--- config.mk ---
export PLATFORM = asap7
export DESIGN_NAME = operand_skew_feeder_flat
export DESIGN_NICKNAME = d
export VERILOG_FILES = /design/src/rtl/operand_skew_feeder_if.sv /design/src/rtl/operand_skew_feeder.sv /design/src/flat_wrapper.sv
export SDC_FILE = /design/constraint.sdc
export NUM_CORES = 1
export LEC_CHECK = 0
export BUFFER_PORTS_ARGS = -buffer_cell BUFx3_ASAP7_75t_R
export CAP_MARGIN = 40
export CORE_MARGIN = 1
export CORE_UTILIZATION = 55
export CORNER = BC
export DETAILED_ROUTE_END_ITERATION = 8
export GPL_ROUTABILITY_DRIVEN = 0
export MAX_ROUTING_LAYER = M5
export PLACE_DENSITY = 0.78
export SYNTH_ARGS = -nofsm -noshare
export SYNTH_HDL_FRONTEND = slang
export SYNTH_SLANG_ARGS = --single-unit
--- constraint.sdc ---
# times in ps, capacitances in fF
create_clock -name clk -period 339 [get_ports clk]
set_clock_uncertainty 5 [all_clocks]
set_input_delay 33.9 -clock clk [delete_from_list [all_inputs] [get_ports clk]]
set_output_delay 33.9 -clock clk [all_outputs]
set_load 3 [all_outputs]
--- src/rtl/operand_skew_feeder_if.sv ---
// Command/result bundle between a host sequencer and the operand skew feeder.
// The master side loads buffers and starts runs; the slave side streams operands.
interface operand_skew_feeder_if #(
   parameter int ROW_NUMBER    = 4,
   parameter int COLUMN_NUMBER = 4,
   parameter int DATA_WIDTH    = 8
);
   logic                                     wr_en;
   logic                                     wr_sel;
   logic [7:0]                               wr_row;
   logic [7:0]                               wr_col;
   logic [DATA_WIDTH-1:0]                    wr_data;
   logic                                     start;
   logic [7:0]                               size_row_A;
   logic [7:0]                               size_column_B;
   logic [7:0]                               size_columnrow_AB;
   logic [ROW_NUMBER-1:0][DATA_WIDTH-1:0]    left_out;
   logic [COLUMN_NUMBER-1:0][DATA_WIDTH-1:0] top_out;
   logic                                     array_clear;
   logic                                     feed_valid;
   logic                                     busy;
   logic                                     done;
   logic                                     size_err;

   modport master (
      output wr_en, wr_sel, wr_row, wr_col, wr_data,
      output start, size_row_A, size_column_B, size_columnrow_AB,
      input  left_out, top_out, array_clear, feed_valid, busy, done, size_err
   );

   modport slave (
      input  wr_en, wr_sel, wr_row, wr_col, wr_data,
      input  start, size_row_A, size_column_B, size_columnrow_AB,
      output left_out, top_out, array_clear, feed_valid, busy, done, size_err
   );
endinterface

--- src/rtl/operand_skew_feeder.sv ---
// Buffers A (MxK) and B (KxN) and replays them as diagonally skewed wavefronts
// into a systolic array: clear pulse, skewed feed, zero flush, done pulse.
module operand_skew_feeder #(
   parameter int ROW_NUMBER    = 4,
   parameter int COLUMN_NUMBER = 4,
   parameter int K_MAX         = 4,
   parameter int DATA_WIDTH    = 8
) (
   input  logic                  clk,
   input  logic                  reset,
   operand_skew_feeder_if.slave  bus
);
   localparam int RW = (ROW_NUMBER > 1) ? $clog2(ROW_NUMBER) : 1;
   localparam int CW = (COLUMN_NUMBER > 1) ? $clog2(COLUMN_NUMBER) : 1;
   localparam int KW = (K_MAX > 1) ? $clog2(K_MAX) : 1;
   localparam logic [7:0] ROW_LIM    = 8'(ROW_NUMBER);
   localparam logic [7:0] COL_LIM    = 8'(COLUMN_NUMBER);
   localparam logic [7:0] K_LIM      = 8'(K_MAX);
   localparam logic [7:0] FLUSH_LAST = 8'(ROW_NUMBER + COLUMN_NUMBER - 2);

   typedef enum logic [2:0] {IDLE, CLEAR, FEED, FLUSH, DONE} state_t;

   state_t                                   state_reg;
   logic [DATA_WIDTH-1:0]                    a_buf [ROW_NUMBER][K_MAX];
   logic [DATA_WIDTH-1:0]                    b_buf [K_MAX][COLUMN_NUMBER];
   logic [7:0]                               m_reg;
   logic [7:0]                               n_reg;
   logic [7:0]                               k_reg;
   logic [7:0]                               last_reg;
   logic [7:0]                               step_reg;
   logic [ROW_NUMBER-1:0][DATA_WIDTH-1:0]    left_reg;
   logic [ROW_NUMBER-1:0][DATA_WIDTH-1:0]    left_next;
   logic [COLUMN_NUMBER-1:0][DATA_WIDTH-1:0] top_reg;
   logic [COLUMN_NUMBER-1:0][DATA_WIDTH-1:0] top_next;
   logic                                     clear_reg;
   logic                                     valid_reg;
   logic                                     busy_reg;
   logic                                     done_reg;
   logic                                     err_reg;
   logic                                     err_pending_reg;
   logic [7:0]                               span;
   logic                                     sizes_ok;

   assign span = (bus.size_row_A > bus.size_column_B) ? bus.size_row_A : bus.size_column_B;
   assign sizes_ok = (bus.size_row_A != 8'd0) && (bus.size_row_A <= ROW_LIM) &&
                     (bus.size_column_B != 8'd0) && (bus.size_column_B <= COL_LIM) &&
                     (bus.size_columnrow_AB != 8'd0) && (bus.size_columnrow_AB <= K_LIM);

   // Out-of-range addresses are rejected before truncation so they cannot alias.
   always_ff @(posedge clk) begin
      if (bus.wr_en && !busy_reg) begin
         if (!bus.wr_sel && (bus.wr_row < ROW_LIM) && (bus.wr_col < K_LIM))
            a_buf[bus.wr_row[RW-1:0]][bus.wr_col[KW-1:0]] <= bus.wr_data;
         if (bus.wr_sel && (bus.wr_row < K_LIM) && (bus.wr_col < COL_LIM))
            b_buf[bus.wr_row[KW-1:0]][bus.wr_col[CW-1:0]] <= bus.wr_data;
      end
   end

   // Lane offset step-lane is taken one bit wider; bit 8 marks a negative offset.
   genvar gi;
   generate
      for (gi = 0; gi < ROW_NUMBER; gi++) begin : g_row
         logic [8:0] offs;
         assign offs = {1'b0, step_reg} - 9'(gi);
         assign left_next[gi] = ((8'(gi) < m_reg) && !offs[8] && (offs[7:0] < k_reg)) ?
                                a_buf[gi][offs[KW-1:0]] : '0;
      end
      for (gi = 0; gi < COLUMN_NUMBER; gi++) begin : g_col
         logic [8:0] offs;
         assign offs = {1'b0, step_reg} - 9'(gi);
         assign top_next[gi] = ((8'(gi) < n_reg) && !offs[8] && (offs[7:0] < k_reg)) ?
                               b_buf[offs[KW-1:0]][gi] : '0;
      end
   endgenerate

   always_ff @(posedge clk) begin
      if (reset) begin
         state_reg       <= IDLE;
         left_reg        <= '0;
         top_reg         <= '0;
         clear_reg       <= 1'b0;
         valid_reg       <= 1'b0;
         busy_reg        <= 1'b0;
         done_reg        <= 1'b0;
         err_reg         <= 1'b0;
         err_pending_reg <= 1'b0;
         step_reg        <= '0;
      end else begin
         clear_reg       <= 1'b0;
         done_reg        <= 1'b0;
         err_reg         <= err_pending_reg;
         err_pending_reg <= 1'b0;
         case (state_reg)
            IDLE: begin
               if (bus.start) begin
                  if (sizes_ok) begin
                     m_reg     <= bus.size_row_A;
                     n_reg     <= bus.size_column_B;
                     k_reg     <= bus.size_columnrow_AB;
                     last_reg  <= bus.size_columnrow_AB + span - 8'd2;
                     state_reg <= CLEAR;
                  end else begin
                     err_pending_reg <= 1'b1;
                  end
               end
            end
            CLEAR: begin
               clear_reg <= 1'b1;
               busy_reg  <= 1'b1;
               step_reg  <= '0;
               state_reg <= FEED;
            end
            FEED: begin
               left_reg  <= left_next;
               top_reg   <= top_next;
               valid_reg <= 1'b1;
               if (step_reg == last_reg) begin
                  step_reg  <= '0;
                  state_reg <= FLUSH;
               end else begin
                  step_reg <= step_reg + 8'd1;
               end
            end
            FLUSH: begin
               left_reg  <= '0;
               top_reg   <= '0;
               valid_reg <= 1'b0;
               if (step_reg == FLUSH_LAST) state_reg <= DONE;
               else step_reg <= step_reg + 8'd1;
            end
            DONE: begin
               done_reg  <= 1'b1;
               busy_reg  <= 1'b0;
               state_reg <= IDLE;
            end
            default: state_reg <= IDLE;
         endcase
      end
   end

   assign bus.left_out    = left_reg;
   assign bus.top_out     = top_reg;
   assign bus.array_clear = clear_reg;
   assign bus.feed_valid  = valid_reg;
   assign bus.busy        = busy_reg;
   assign bus.done        = done_reg;
   assign bus.size_err    = err_reg;
endmodule
--- src/flat_wrapper.sv ---
// flat-port wrapper written by rule: the top's interface ports become plain ports
module operand_skew_feeder_flat 
#(
   parameter int ROW_NUMBER    = 4,
   parameter int COLUMN_NUMBER = 4,
   parameter int K_MAX         = 4,
   parameter int DATA_WIDTH    = 8
)
  (clk, reset, bus_wr_en, bus_wr_sel, bus_wr_row, bus_wr_col, bus_wr_data, bus_start, bus_size_row_A, bus_size_column_B, bus_size_columnrow_AB, bus_left_out, bus_top_out, bus_array_clear, bus_feed_valid, bus_busy, bus_done, bus_size_err);
  operand_skew_feeder_if #(.ROW_NUMBER(ROW_NUMBER), .COLUMN_NUMBER(COLUMN_NUMBER), .DATA_WIDTH(DATA_WIDTH)) bus_i ();
  input  logic clk;
  input  logic reset;
  input wire logic [$bits(bus_i.wr_en)-1:0] bus_wr_en;
  input wire logic [$bits(bus_i.wr_sel)-1:0] bus_wr_sel;
  input wire logic [$bits(bus_i.wr_row)-1:0] bus_wr_row;
  input wire logic [$bits(bus_i.wr_col)-1:0] bus_wr_col;
  input wire logic [$bits(bus_i.wr_data)-1:0] bus_wr_data;
  input wire logic [$bits(bus_i.start)-1:0] bus_start;
  input wire logic [$bits(bus_i.size_row_A)-1:0] bus_size_row_A;
  input wire logic [$bits(bus_i.size_column_B)-1:0] bus_size_column_B;
  input wire logic [$bits(bus_i.size_columnrow_AB)-1:0] bus_size_columnrow_AB;
  output wire logic [$bits(bus_i.left_out)-1:0] bus_left_out;
  output wire logic [$bits(bus_i.top_out)-1:0] bus_top_out;
  output wire logic [$bits(bus_i.array_clear)-1:0] bus_array_clear;
  output wire logic [$bits(bus_i.feed_valid)-1:0] bus_feed_valid;
  output wire logic [$bits(bus_i.busy)-1:0] bus_busy;
  output wire logic [$bits(bus_i.done)-1:0] bus_done;
  output wire logic [$bits(bus_i.size_err)-1:0] bus_size_err;
  assign bus_i.wr_en = bus_wr_en;
  assign bus_i.wr_sel = bus_wr_sel;
  assign bus_i.wr_row = bus_wr_row;
  assign bus_i.wr_col = bus_wr_col;
  assign bus_i.wr_data = bus_wr_data;
  assign bus_i.start = bus_start;
  assign bus_i.size_row_A = bus_size_row_A;
  assign bus_i.size_column_B = bus_size_column_B;
  assign bus_i.size_columnrow_AB = bus_size_columnrow_AB;
  assign bus_left_out = bus_i.left_out;
  assign bus_top_out = bus_i.top_out;
  assign bus_array_clear = bus_i.array_clear;
  assign bus_feed_valid = bus_i.feed_valid;
  assign bus_busy = bus_i.busy;
  assign bus_done = bus_i.done;
  assign bus_size_err = bus_i.size_err;
  operand_skew_feeder #(.ROW_NUMBER(ROW_NUMBER), .COLUMN_NUMBER(COLUMN_NUMBER), .K_MAX(K_MAX), .DATA_WIDTH(DATA_WIDTH)) u_core (.clk(clk), .reset(reset), .bus(bus_i));
endmodule
## Word level (Yosys, flattened, before mapping)

Memories as Yosys holds them, arrays and structs flattened. A register that Yosys moved wholly into a read port is not among the register bits.
Cells that the tools add are included.

- Memory bits (read-only): 0
- Memories: 2
- Register bits after elaboration: 113
- Bits in latches: 0
- Logic and storage cells: 158
- Output and inout port bits: 69
- Bits in writable memories: 256
- Bits of input ports: 53

- Eq/ne operators: 11
- Muxes and demuxes: 46
- Magnitude comparators: 24
- $add $sub $neg: 6
- Shifts and indexed selects: 0
- $mul: 0
- Reduce and logical (&&, ||, !) cells: 41
- Divide/modulo/power cells: 0
- Bitwise logic cells: 8

Memories:

| name | depth | width | rd ports | clocked after memory_dff | wr ports | RTL line | text |
|---|---|---|---|---|---|---|---|
| u_core.a_buf | 4 | 32 | 4 | 0 | 1 | operand_skew_feeder.sv:24 | `logic [DATA_WIDTH-1:0] a_buf [ROW_NUMBER][K_MAX];` |
| u_core.b_buf | 4 | 32 | 4 | 1 | 1 | operand_skew_feeder.sv:25 | `logic [DATA_WIDTH-1:0] b_buf [K_MAX][COLUMN_NUMBER];` |

Operators with widths:

| operator | count |
|---|---|
| $mux W8 | 20 |
| $pmux W32 S2 | 2 |
| $bmux W8 S2 | 4 |
| $mux W32 | 2 |
| $lt A1 B8 Y1 const A | 4 |
| $lt A2 B8 Y1 const A | 4 |
| $lt A8 B8 Y1 | 4 |
| $logic_and A1 B1 Y1 | 25 |
| $le A8 B3 Y1 const B | 3 |
| $pmux W8 S3 | 1 |
| $reduce_bool A8 Y1 | 3 |
| $sub A8 B2 Y9 const B | 2 |
| $demux W8 S2 | 1 |
| $lt A8 B3 Y1 const B | 2 |
| $ge A3 B3 Y1 const B | 5 |
| $not A2 Y3 | 5 |
| $mux W3 | 4 |
| $pmux W3 S4 | 1 |
| $sub A8 B1 Y9 const B | 1 |
| $add A8 B1 Y8 const B | 1 |
| $add A8 B8 Y8 | 1 |
| $eq A8 B3 Y1 const B | 1 |
| $eq A8 B8 Y1 | 1 |
| $gt A8 B8 Y1 | 1 |
| 18 further kinds | 38 |

## Longest topological paths before layout

Gate-level depths: netlist (run 1).

- Depth in word-level cells: 9
- Mapped depth: 15
- Depth with buffers taken out: 14

## Least setup slack after synthesis (run 1)

OpenSTA, ideal clock, no wires.

- Path kind: input to register
- Start point: input port bus_size_row_A[2]
- End point: register u_core.last_reg[4]
- Setup time: 15.1 ps
- Data required time: 318.9 ps
- Setup slack: 3.1 ps
- Path buffers: 1
- Data arrival time: 315.8 ps
- Cell stages on the path: 15
- Cells stage by stage: BUFx2 -> XNOR2x2 -> NAND2x1 -> AO221x1 -> AO21x1 -> NAND2x1 -> AO21x1 -> XNOR2x2 -> AND2x2 -> FAx1 -> INVx1 -> FAx1 -> AO32x1 -> AO21x1 -> OA21x2

- Cells in the longest elaborated chain, start to end: 7
- Elaborated cells on any way between the ends: 12
- Classes of those cells: add/sub (2); order compare (2); mux (1); reduce/logical (7)

RTL lines:

| what | RTL line | text |
|---|---|---|
| start, declared | flat_wrapper.sv:19 | `input wire logic [$bits(bus_i.size_row_A)-1:0] bus_size_row_A;` |
| parallel branches: the longest is 7 deep, another holds $gt A8 B8 Y1 | n/a |  |
| end signal, assigned | operand_skew_feeder.sv:100 | `last_reg <= bus.size_columnrow_AB + span - 8'd2;` |
| end, declared | operand_skew_feeder.sv:29 | `logic [7:0] last_reg;` |

Parallel ways; which one is timed is not known.
A chain may end at the register's enable or synchronous reset.

## Worst setup path after layout (run 1)

- Start point: register u_core.step_reg[2]
- End point: register u_core.top_reg, in the netlist u_core.bus.top_out[22]

- Cells in the longest elaborated chain, start to end: 6
- Elaborated cells on any way between the ends: 7
- Classes of those cells: add/sub (1); order compare (1); mux (2); reduce/logical (3)

RTL lines:

| what | RTL line | text |
|---|---|---|
| start, declared | operand_skew_feeder.sv:30 | `logic [7:0] step_reg;` |
| start signal, assigned | operand_skew_feeder.sv:121 | `step_reg <= step_reg + 8'd1;` |
| start signal, assigned | operand_skew_feeder.sv:129 | `else step_reg <= step_reg + 8'd1;` |
| $sub A8 B2 Y9 * | operand_skew_feeder.sv:70 | `assign offs = {1'b0, step_reg} - 9'(gi);` |
| parallel branches: the longest is 2 deep, another holds $lt A8 B8 Y1 | n/a |  |
| $logic_and A1 B1 Y1 * | operand_skew_feeder.sv:71 | `assign top_next[gi] = ((8'(gi) < n_reg) && !offs[8] && (offs[7:0] < k_reg)) ?` |
| $mux W8 * | operand_skew_feeder.sv:71 |  |
| $pmux W32 S2 * | operand_skew_feeder.sv:93 | `case (state_reg)` |
| end signal, assigned | operand_skew_feeder.sv:115 | `top_reg <= top_next;` |
| end, declared | operand_skew_feeder.sv:33 | `logic [COLUMN_NUMBER-1:0][DATA_WIDTH-1:0] top_reg;` |

Mark *: on every way between the ends.

==> impl_metrics.py, run 1 <==
metrics = {
    "sta": {
        "rsz0062_at_grt": "no",
        "worst_slew_pin_slew_ps": 175,
        "whs_ps": 5.64,
        "fmax_mhz": 3060,
        "slew_viol_final": 0,
        "fin_ws_ps": 11.8,
        "slew_headroom_pct": 45.3,
        "period_minus_slack_ps": 327,
        "setup_viol": 0,
        "period_share_pct": 96.5,
        "hold_viol_final": 0,
    },
    "synthesis": {
        "syn_inst": 2001,
        "synth_comb_area_leader": "compound AO/OA/AOI/OAI gates",
        "synth_ff_type": "DFFHQNx1",
        "synthesis.area_sq_um": 258,
        "synth_area_leaders": "DFFHQNx1 42%, OA21x2 12%, NAND2x1 11%",
        "yosysTopAreaCell": "DFFHQNx1",
        "yosys_warnings": 1,
        "synth_seq_area_share_pct": 41.9,
        "synth_async_sr_flop_share_pct": 0,
        "yosysTopAreaCellShare_pct": 41.9,
        "synth_compound_area_share_pct": 25.3,
        "synth_simple_gate_area_share_pct": 22.2,
        "synth-xor-area-share_pct": 2.48,
        "synth_nets": 2056,
        "synth_common_cells": "371 x DFFHQNx1, 330 x NAND2x1, 315 x OA21x2",
        "ys_types": 37,
        "ys_seq_elements": 371,
        "synth_fa_ha_area_share_pct": 0.564,
        "synth.avg_cell_area_sq_um": 0.129,
        "yosysMostFrequentCell": "DFFHQNx1",
    },
    "grt": {
        "first_global_vias": 15497,
        "grt_max_degree": 90,
        "grt_first_pass_wirelength_um": 7880,
        "overflow": 0,
        "grtUsageTotal_pct": 13.8,
    },
    "cts": {
        "clockBufferDepth": 3,
        "cts_tree": "done",
        "root_buffer": "BUFx8",
        "cts.repair.resized": 0,
        "cts_made_buffers": 20,
        "clk_pin_slew_ps": 14,
        "cts_setup_buffers": 0,
        "cts.sinks": 371,
        "htreeDepth": 1,
        "clk_latency_ps": 70,
    },
    "routing": {
        "dr_wl_m3_um": 2410,
        "vias_per_cell": 7.71,
        "wirelength_um": 5010,
        "wl_m4_um": 432,
        "final_antenna_net_count": 0,
        "first_pass_iters": 4,
        "drt_iter0_drc": 363,
        "drc": 0,
        "routedWlPerCell_um": 2.26,
        "vias": 17084,
        "wl_m2_um": 1980,
    },
    "floorplan": {
        "start_util_pct": 56.1,
        "die_height_um": 23.7,
        "core_sq_um": 461,
        "dieArea_sq_um": 560,
        "die_w_um": 23.7,
        "boundaryPins": 122,
        "row_count": 79,
    },
    "flow_run": {
        "cap_violations": 0,
    },
    "worst_setup_path": {
        "r2r-start": "u_core.step_reg[2]$_SDFFE_PP0P_",
        "worstPathMaxFanout": 9,
        "required_ps": 392,
        "arrival_ps": 380,
        "cp_slowest_cell": "DFFHQNx1",
        "end_kind": "flop",
        "crit_family": "simple AND/OR/NAND/NOR gates",
        "crit_type": "flop to flop",
        "startpoint": "u_core.step_reg[2]$_SDFFE_PP0P_",
        "cp_num_buf_inv": 0,
        "timing.critical_path.cells": "AND4x1 -> AND2x2 -> XNOR2x2 -> AO22x1 -> OR3x1 -> OA21x2 -> OA31x2 -> OR3x1 -> OAI22x1 -> AND2x2",
        "cp-start-kind": "flop",
        "critPathMaxStageDelay_ps": 62,
    },
    "final_layout": {
        "areaGrowthSynthToFinish_pct": 6.47,
        "fin_area_sq_um": 275,
        "nets": 2100,
        "num_antenna_cells": 0,
        "final_layout_size_suffix_gt1_share_pct": 41.7,
    },
    "placement": {
        "io_buffers": 121,
        "pre_cts_slack_ps": -1.63,
        "dpl.hpwl_um": 3300,
        "dpl_cell_area_sq_um": 264,
    },
    "outcome": {
        "status": "finished, final reports clean",
    },
    "pwr": {
        "max-vdd-ir-drop_uv": 7840,
        "powerDensity_nw_per_um2": 14300,
        "power.leakage_nw": 208,
    },
    "min_path": {
        "hold_start": "bus_size_row_A[1]",
        "worst_hold_path_type": "primary input to flop",
    },
}
## what timing repair did
action                                  CTS  global route
hold buffers                             32             5
endpoints found under the hold margin    63             5
endpoints found under the setup margin    0             0
## worst min-delay path: stages
cell    delay (ps)
BUFx2           11
BUFx3           15
BUFx2           14
OA21x2          16
## area by class of cell
type | instances | area [sq um]
fill | 2224 | 186
multi-input combinational | 1307 | 130
clock inverter | 5 | 0.452
sequential | 371 | 108
timing repair buffer | 192 | 16.8
inverter | 153 | 6.71
tap | 158 | 4.61
clock buffer | 29 | 7.74
## final timing paths
kind	end	slack, ps	depth (start not counted)
min	u_core.m_reg[1]$_DFFE_PP_	6	4
max reg2reg	u_core.bus.top_out[22]$_SDFFE_PP0P_	12	10
min reg2reg	u_core.bus.size_err$_SDFF_PP0_	29	1
max	u_core.bus.top_out[22]$_SDFFE_PP0P_	12	10
## power breakdown
| group | switching [mW] | internal (mW) | total (mW) |
|---|---|---|---|
| Combinational | 0.443 | 0.502 | 0.945 |
| Sequential | 0.0421 | 1.71 | 1.76 |
| Clock | 0.577 | 0.646 | 1.22 |
| Total | 1.06 | 2.86 | 3.92 |
## placed cells by master, fill, tap and decap left out, drive strengths merged, types with 8 or more instances in the layout
master | netlist | routed
OAI21 | 36 | 36
MAJ | 8 | 8
AND3 | 26 | 26
BUF | 170 | 221
AND4 | 11 | 11
XOR2 | 9 | 9
OA21 | 315 | 315
OAI22 | 34 | 34
AND2 | 114 | 114
AO32 | 35 | 35
OA211 | 46 | 46
OR4 | 12 | 12
OR2 | 88 | 88
NAND2 | 330 | 330
AO21 | 119 | 119
XNOR2 | 31 | 31
DFFHQN | 371 | 371
OR3 | 32 | 32
INV | 153 | 158
NOR2 | 29 | 29
AOI21 | 8 | 8
## stage by stage
step | total power, mW | setup TNS [ps] | instances | utilization [%]
floorplan | 2.58 | 0 | 2001 | -
global placement | 2.74 | 0 | 2142 | 57.2
detailed placement | 2.75 | -3.26 | 2144 | 57.3
CTS | 3.93 | 0 | 2210 | 59.6
global route | 4.01 | 0 | 2215 | 59.7
finish | 3.92 | 0 | 2215 | 59.7
## logic make-up after synthesis
logic type | after synthesis
AOI/OAI and AO/OA | 611
buffers and inverters | 323
xor gates and xnor gates | 40
and+or+nand+nor | 646
adders and majority gates | 10
DFF | 371
## layer usage
layer  vias up  track usage, %  share of wire (%)
M4         123            2.07                8.6
M7           -               -                  0
M3         840            21.3                 48
M6           0               -                  0
M2        9437            25.8                 39
M1        6684               -                  -
M5           0            2.36                3.8
No activity file was read; power rests on OpenSTA's default activity.
==> inputs of run 2 (changes only) <==
Settings changed: ABC_AREA set to 1.
==> run 2 against run 1 <==
Against the previous run:
- fmax rose by 5.8%
- sequential power barely moved
- global-route usage rose by 1.0 points
- flip-flop and latch count did not move
- clock-buffer cell count rose by 5
- largest cell class unchanged
==> impl_metrics.py, run 2 <==
metrics = {
    "synthesis": {
        "synth.avg_cell_area_sq_um": 0.120,
        "synth_seq_area_share_pct": 40.6,
        "yosys_warnings": 1,
        "ys_types": 38,
        "yosysTopAreaCellShare_pct": 40.6,
        "syn_inst": 2229,
        "synth_common_cells": "394 x INVx1, 371 x DFFHQNx1, 346 x AO21x1",
        "yosysMostFrequentCell": "INVx1",
        "ys_seq_elements": 371,
        "yosysTopAreaCell": "DFFHQNx1",
        "synth-xor-area-share_pct": 2.49,
        "synth_comb_area_leader": "compound AO/OA/AOI/OAI gates",
        "synth_async_sr_flop_share_pct": 0,
        "synth_ff_type": "DFFHQNx1",
        "synthesis.area_sq_um": 267,
        "synth_fa_ha_area_share_pct": 0.252,
        "synth_compound_area_share_pct": 25.5,
        "synth_nets": 2284,
        "synth_area_leaders": "DFFHQNx1 41%, AO21x1 11%, AND3x1 8.8%",
        "synth_simple_gate_area_share_pct": 20.6,
    },
    "sta": {
        "period_share_pct": 91.3,
        "finalSetupTns_ps": 0,
        "fmax_mhz": 3230,
        "hold_viol_final": 0,
        "slew_headroom_pct": 50.4,
        "slew_viol_final": 0,
        "period_minus_slack_ps": 309,
        "rsz0062_at_grt": "no",
        "worst_slew_pin_slew_ps": 159,
        "setup_viol": 0,
    },
    "cts": {
        "htreeDepth": 1,
        "cts_tree": "done",
        "root_buffer": "BUFx8",
        "clk_pin_slew_ps": 19,
        "cts_made_buffers": 20,
        "cts.repair.resized": 0,
        "clockBufferDepth": 3,
        "clk_latency_ps": 71,
        "cts.sinks": 371,
    },
    "routing": {
        "vias": 18904,
        "drt_iter0_drc": 428,
        "final_antenna_net_count": 0,
        "dr_wl_m3_um": 2770,
        "first_pass_iters": 4,
        "wl_m2_um": 2160,
        "drc": 0,
        "wirelength_um": 5610,
        "routedWlPerCell_um": 2.26,
        "wl_m4_um": 543,
        "vias_per_cell": 7.60,
    },
    "worst_setup_path": {
        "crit_cells": 12,
        "required_ps": 391,
        "crit_family": "simple AND/OR/NAND/NOR gates",
        "timing.critical_path.cells": "INVx1 -> NOR2x1 -> AND3x1 -> XOR2x2 -> NAND2x1 -> OA21x2 -> OAI21x1 -> NAND2x1 -> AOI22x1 -> BUFx3 -> AND3x1 -> OA21x2",
        "rr_worst_depth": 12,
        "cp_slowest_cell": "DFFHQNx1",
        "startpoint": "u_core.step_reg[3]$_SDFFE_PP0P_",
        "end_kind": "flop",
        "worstPathMaxFanout": 14,
        "critPathMaxStageDelay_ps": 54,
        "cp_num_buf_inv": 2,
        "r2r_slack_ps": 30,
        "r2r-end": "u_core.bus.left_out[22]$_SDFFE_PP0P_",
        "cp-start-kind": "flop",
        "endpoint": "u_core.bus.left_out[22]$_SDFFE_PP0P_",
        "crit_type": "flop to flop",
        "r2r-start": "u_core.step_reg[3]$_SDFFE_PP0P_",
        "arrival_ps": 361,
    },
    "final_layout": {
        "layout_commonest_cell": "INVx1",
        "multi_input_area_sq_um": 130,
        "fin_cells": 2486,
        "fillers": 2467,
        "ff_latch_area_sq_um": 108,
        "nets": 2365,
        "layout_common_cells": "394 x INVx1, 371 x DFFHQNx1, 346 x AO21x1",
        "num_antenna_cells": 0,
        "areaGrowthSynthToFinish_pct": 7.61,
        "final_layout_size_suffix_gt1_share_pct": 21.6,
    },
    "floorplan": {
        "core_sq_um": 481,
        "dieArea_sq_um": 577,
        "row_count": 81,
        "die_height_um": 24.0,
        "start_util_pct": 55.5,
        "die_w_um": 24.0,
        "boundaryPins": 122,
    },
    "placement": {
        "dpl.cell_count": 2418,
        "dpl.hpwl_um": 3760,
        "io_buffers": 121,
    },
    "grt": {
        "grtUsageTotal_pct": 14.8,
        "first_global_vias": 17255,
        "overflow": 0,
        "grt_first_pass_wirelength_um": 8730,
        "grt_max_degree": 69,
    },
    "flow_run": {
        "cap_violations": 0,
    },
    "pwr": {
        "max-vdd-ir-drop_uv": 10200,
        "power.leakage_nw": 197,
        "powerDensity_nw_per_um2": 14500,
    },
    "outcome": {
        "status": "finished, final reports clean",
    },
    "min_path": {
        "worst_hold_path_type": "primary input to flop",
    },
}
## run 2: cell count changes after synthesis, sizes merged, moves of 35 or more
cell,delta
OR2,-85
NAND2,-269
OA211,-40
AO32,-35
OA21,-202
NOR2,+127
AO21,+227
AND3,+243
AO22,+113
AOI21,+38
INV,+245
## run 2: metrics by stage
step / instance area, sq um / hold WS (ps) / util (%) / setup slack, ps / power [mW]
global route: 287 / 1.58 / 59.7 / 19.8 / 4.25
CTS: 286 / 0.256 / 59.6 / 32.7 / 4.16
global placement: 276 / 28.6 / 57.4 / 12.1 / 2.94
floorplan: 267 / 27.8 / - / 0.693 / 2.78
finish: 287 / 4.33 / 59.7 / 29.7 / 4.15
detailed placement: 276 / 28.6 / 57.4 / 3.90 / 2.95
## run 2: layout make-up
type	count	area share [%]
timing repair buffer	203	6.17
multi-input combinational	1316	45.4
clock buffer	34	2.87
clock inverter	2	0.0610
sequential	371	37.7
inverter	398	6.10
tap	162	1.65
## run 2: how the worst min path moves through the flow
stage                                            startpoint                              to  slack [ps]  cells past startpoint
after floorplan           u_core.err_pending_reg$_SDFF_PP0_  u_core.bus.size_err$_SDFF_PP0_          28                      1
after global placement    u_core.err_pending_reg$_SDFF_PP0_  u_core.bus.size_err$_SDFF_PP0_          29                      1
after detailed placement  u_core.err_pending_reg$_SDFF_PP0_  u_core.bus.size_err$_SDFF_PP0_          29                      1
after CTS                                 bus_size_row_A[0]       u_core.m_reg[0]$_DFFE_PP_         0.3                      4
after global routing               bus_size_columnrow_AB[3]    u_core.last_reg[3]$_DFFE_PP_           2                      5
final                              bus_size_columnrow_AB[3]    u_core.last_reg[3]$_DFFE_PP_           4                      5
## run 2: worst reg2reg max path, stage delays in order, from the launching register on
cell	delay, ps
DFFHQNx1	54
INVx1	29
NOR2x1	23
AND3x1	30
XOR2x2	29
NAND2x1	6
OA21x2	14
OAI21x1	6
NAND2x1	8
AOI22x1	19
BUFx3	29
AND3x1	28
OA21x2	16
## run 2: power by group
part	total, mW	internal, mW	switching [mW]
combinational	1.15	0.430	0.719
clock	1.24	0.668	0.574
sequential	1.76	1.71	0.0443
total	4.15	2.81	1.34
## run 2: cell families (layout without fill, tap and decap cells)
kind of cell | after synthesis | in the layout
AO/OA/AOI/OAI | 666 | 666
XOR/XNOR | 41 | 41
adder cells (fa/ha/maj) | 4 | 4
buffers and inverters | 542 | 637
flip-flops | 371 | 371
AND/OR/NAND/NOR | 605 | 605
## run 2: repair_timing
| action | in CTS | in global routing |
|---|---|---|
| endpoints found under the hold margin | 32 | 5 |
| setup buffers | 0 | 0 |
| hold buffers | 27 | 5 |
## run 2: layer usage
metal	track usage, %	part of all wire (%)
M4	1.70	9.7
M2	27.6	39
M6	-	0
M3	23.8	49
M5	1.86	2.2
M7	-	0
==> inputs of run 3 (changes only) <==
Settings changed: HOLD_SLACK_MARGIN set to 8.0.
==> run 3 against run 2 <==
Against the previous run:
- clock power is essentially flat
- flip-flop and latch count is the same
- final cell count grew 0.48%
- register-to-register slack lost 2 ps
- via count grew 0.21%
- sequential share of layout area shrank 0.11 points
- final area grew 0.31%
- clock-buffer cell count is the same
- largest cell class unchanged
- core utilization grew 0.18 points
- hold slack gained 7.1 ps
- die area is the same
==> impl_metrics.py, run 3 (synthesis gave the netlist of run 2 again) <==
metrics = {
    "routing": {
        "routedWlPerCell_um": 2.25,
        "first_pass_iters": 4,
        "final_antenna_net_count": 0,
        "drt_iter0_drc": 459,
        "vias": 18944,
        "drc": 0,
        "wirelength_um": 5610,
        "vias_per_cell": 7.58,
    },
    "floorplan": {
        "start_util_pct": 55.5,
        "die_w_um": 24.0,
        "boundaryPins": 122,
        "core_sq_um": 481,
        "die_height_um": 24.0,
        "dieArea_sq_um": 577,
        "row_count": 81,
    },
    "final_layout": {
        "final_layout_size_suffix_gt1_share_pct": 22.0,
        "layout_commonest_cell": "INVx1",
        "nets": 2377,
        "fin_area_sq_um": 288,
        "layout_common_cells": "394 x INVx1, 371 x DFFHQNx1, 346 x AO21x1",
        "areaGrowthSynthToFinish_pct": 7.94,
        "num_antenna_cells": 0,
        "post-route-util_pct": 59.9,
    },
    "cts": {
        "clockBufferDepth": 3,
        "cts_tree": "done",
        "cts.sinks": 371,
        "clk_pin_slew_ps": 20,
        "clk_latency_ps": 71,
        "cts_setup_buffers": 0,
        "cts_made_buffers": 20,
        "root_buffer": "BUFx8",
        "htreeDepth": 1,
    },
    "min_path": {
        "hold_start": "bus_size_row_A[2]",
        "worst_hold_path_type": "primary input to flop",
        "whs_endpoint": "u_core.m_reg[2]$_DFFE_PP_",
        "min_path_cells": 5,
    },
    "worst_setup_path": {
        "critPathMaxStageDelay_ps": 53,
        "r2r-end": "u_core.bus.top_out[13]$_SDFFE_PP0P_",
        "required_ps": 391,
        "end_kind": "flop",
        "arrival_ps": 363,
        "rr_worst_depth": 13,
        "crit_type": "flop to flop",
        "timing.critical_path.cells": "NAND2x2 -> INVx1 -> NAND2x1 -> OR2x2 -> XOR2x2 -> INVx1 -> AO22x1 -> OAI21x1 -> OA21x2 -> OAI21x1 -> AOI21x1 -> AND2x2 -> OA21x2",
        "worstPathMaxFanout": 8,
        "cp-start-kind": "flop",
        "r2r-start": "u_core.step_reg[1]$_SDFFE_PP0P_",
        "r2r_slack_ps": 28,
        "cp_slowest_cell": "DFFHQNx1",
    },
    "placement": {
        "io_buffers": 121,
        "pre_cts_slack_ps": 3.90,
        "dpl_cell_area_sq_um": 276,
        "dpl.hpwl_um": 3760,
    },
    "flow_run": {
        "cap_violations": 0,
    },
    "pwr": {
        "power_mw": 4.15,
        "powerDensity_nw_per_um2": 14400,
        "power.leakage_nw": 198,
        "max-vdd-ir-drop_uv": 10100,
    },
    "sta": {
        "hold_viol_final": 0,
        "period_share_pct": 91.8,
        "period_minus_slack_ps": 311,
        "slew_headroom_pct": 49.3,
        "slew_viol_final": 0,
        "finalSetupTns_ps": 0,
        "worst_slew_pin_slew_ps": 162,
        "fmax_mhz": 3210,
        "fin_ws_ps": 27.9,
        "setup_viol": 0,
        "rsz0062_at_grt": "no",
    },
    "outcome": {
        "status": "finished, final reports clean",
    },
    "grt": {
        "first_global_vias": 17344,
        "grt_max_degree": 69,
        "overflow": 0,
        "grtUsageTotal_pct": 14.9,
        "grt_first_pass_wirelength_um": 8760,
    },
}
-- run 3: changes by cell type in the layout (fill, tap and decap cells not counted) --
| cell | delta |
|---|---|
| BUFx2 | +12 |
-- run 3: routing by layer --
metal  track usage (%)  share of wire (%)  routed length [um]
M6                   -                  0                   0
M4                1.71                9.7                 543
M5                1.95                2.4                 134
M2                27.6                 39                2160
M7                   -                  0                   0
M3                24.0                 49                2770
-- run 3: cell type report --
cell class,instances,area (sq um)
fill,2475,193
multi-input combinational,1316,130
sequential,371,108
timing repair buffer,215,18.6
inverter,398,17.5
clock buffer,34,8.24
tap,162,4.72
clock inverter,2,0.175
-- run 3: what timing repair did --
item / CTS / global route
hold endpoints to repair: 93 / 2
gates resized for setup: 0 / 0
hold buffers: 42 / 2
-- run 3: critical path: cells and delay by family, from the launching register on --
family          cells  cell delay, ps
compound gates      6             101
simple gates        4              82
flops               1              52
xor+xnor            1              26
buf+inv             2              21
-- run 3: stage by stage --
step / hold slack (ps) / std cells
after floorplan: 27.8 / 2229
after global placement: 28.6 / 2417
after detailed placement: 28.6 / 2418
after CTS: 9.41 / 2496
after global routing: 9.10 / 2498
final: 11.4 / 2498
-- run 3: where the power goes --
part | total [mW] | switching (mW) | internal [mW]
clock | 1.24 | 0.575 | 0.669
sequential | 1.76 | 0.0443 | 1.71
combinational | 1.15 | 0.722 | 0.432
-- run 3: worst max path at each step --
stage | from | end | slack, ps
floorplan | bus_size_column_B[4] | u_core.last_reg[4]$_DFFE_PP_ | 0.7
global placement | bus_size_column_B[3] | u_core.last_reg[4]$_DFFE_PP_ | 12
detailed placement | bus_size_column_B[3] | u_core.last_reg[6]$_DFFE_PP_ | 4
CTS | u_core.step_reg[1]$_SDFFE_PP0P_ | u_core.bus.top_out[13]$_SDFFE_PP0P_ | 33
global route | u_core.step_reg[1]$_SDFFE_PP0P_ | u_core.bus.top_out[9]$_SDFFE_PP0P_ | 20
finish | u_core.step_reg[1]$_SDFFE_PP0P_ | u_core.bus.top_out[13]$_SDFFE_PP0P_ | 28
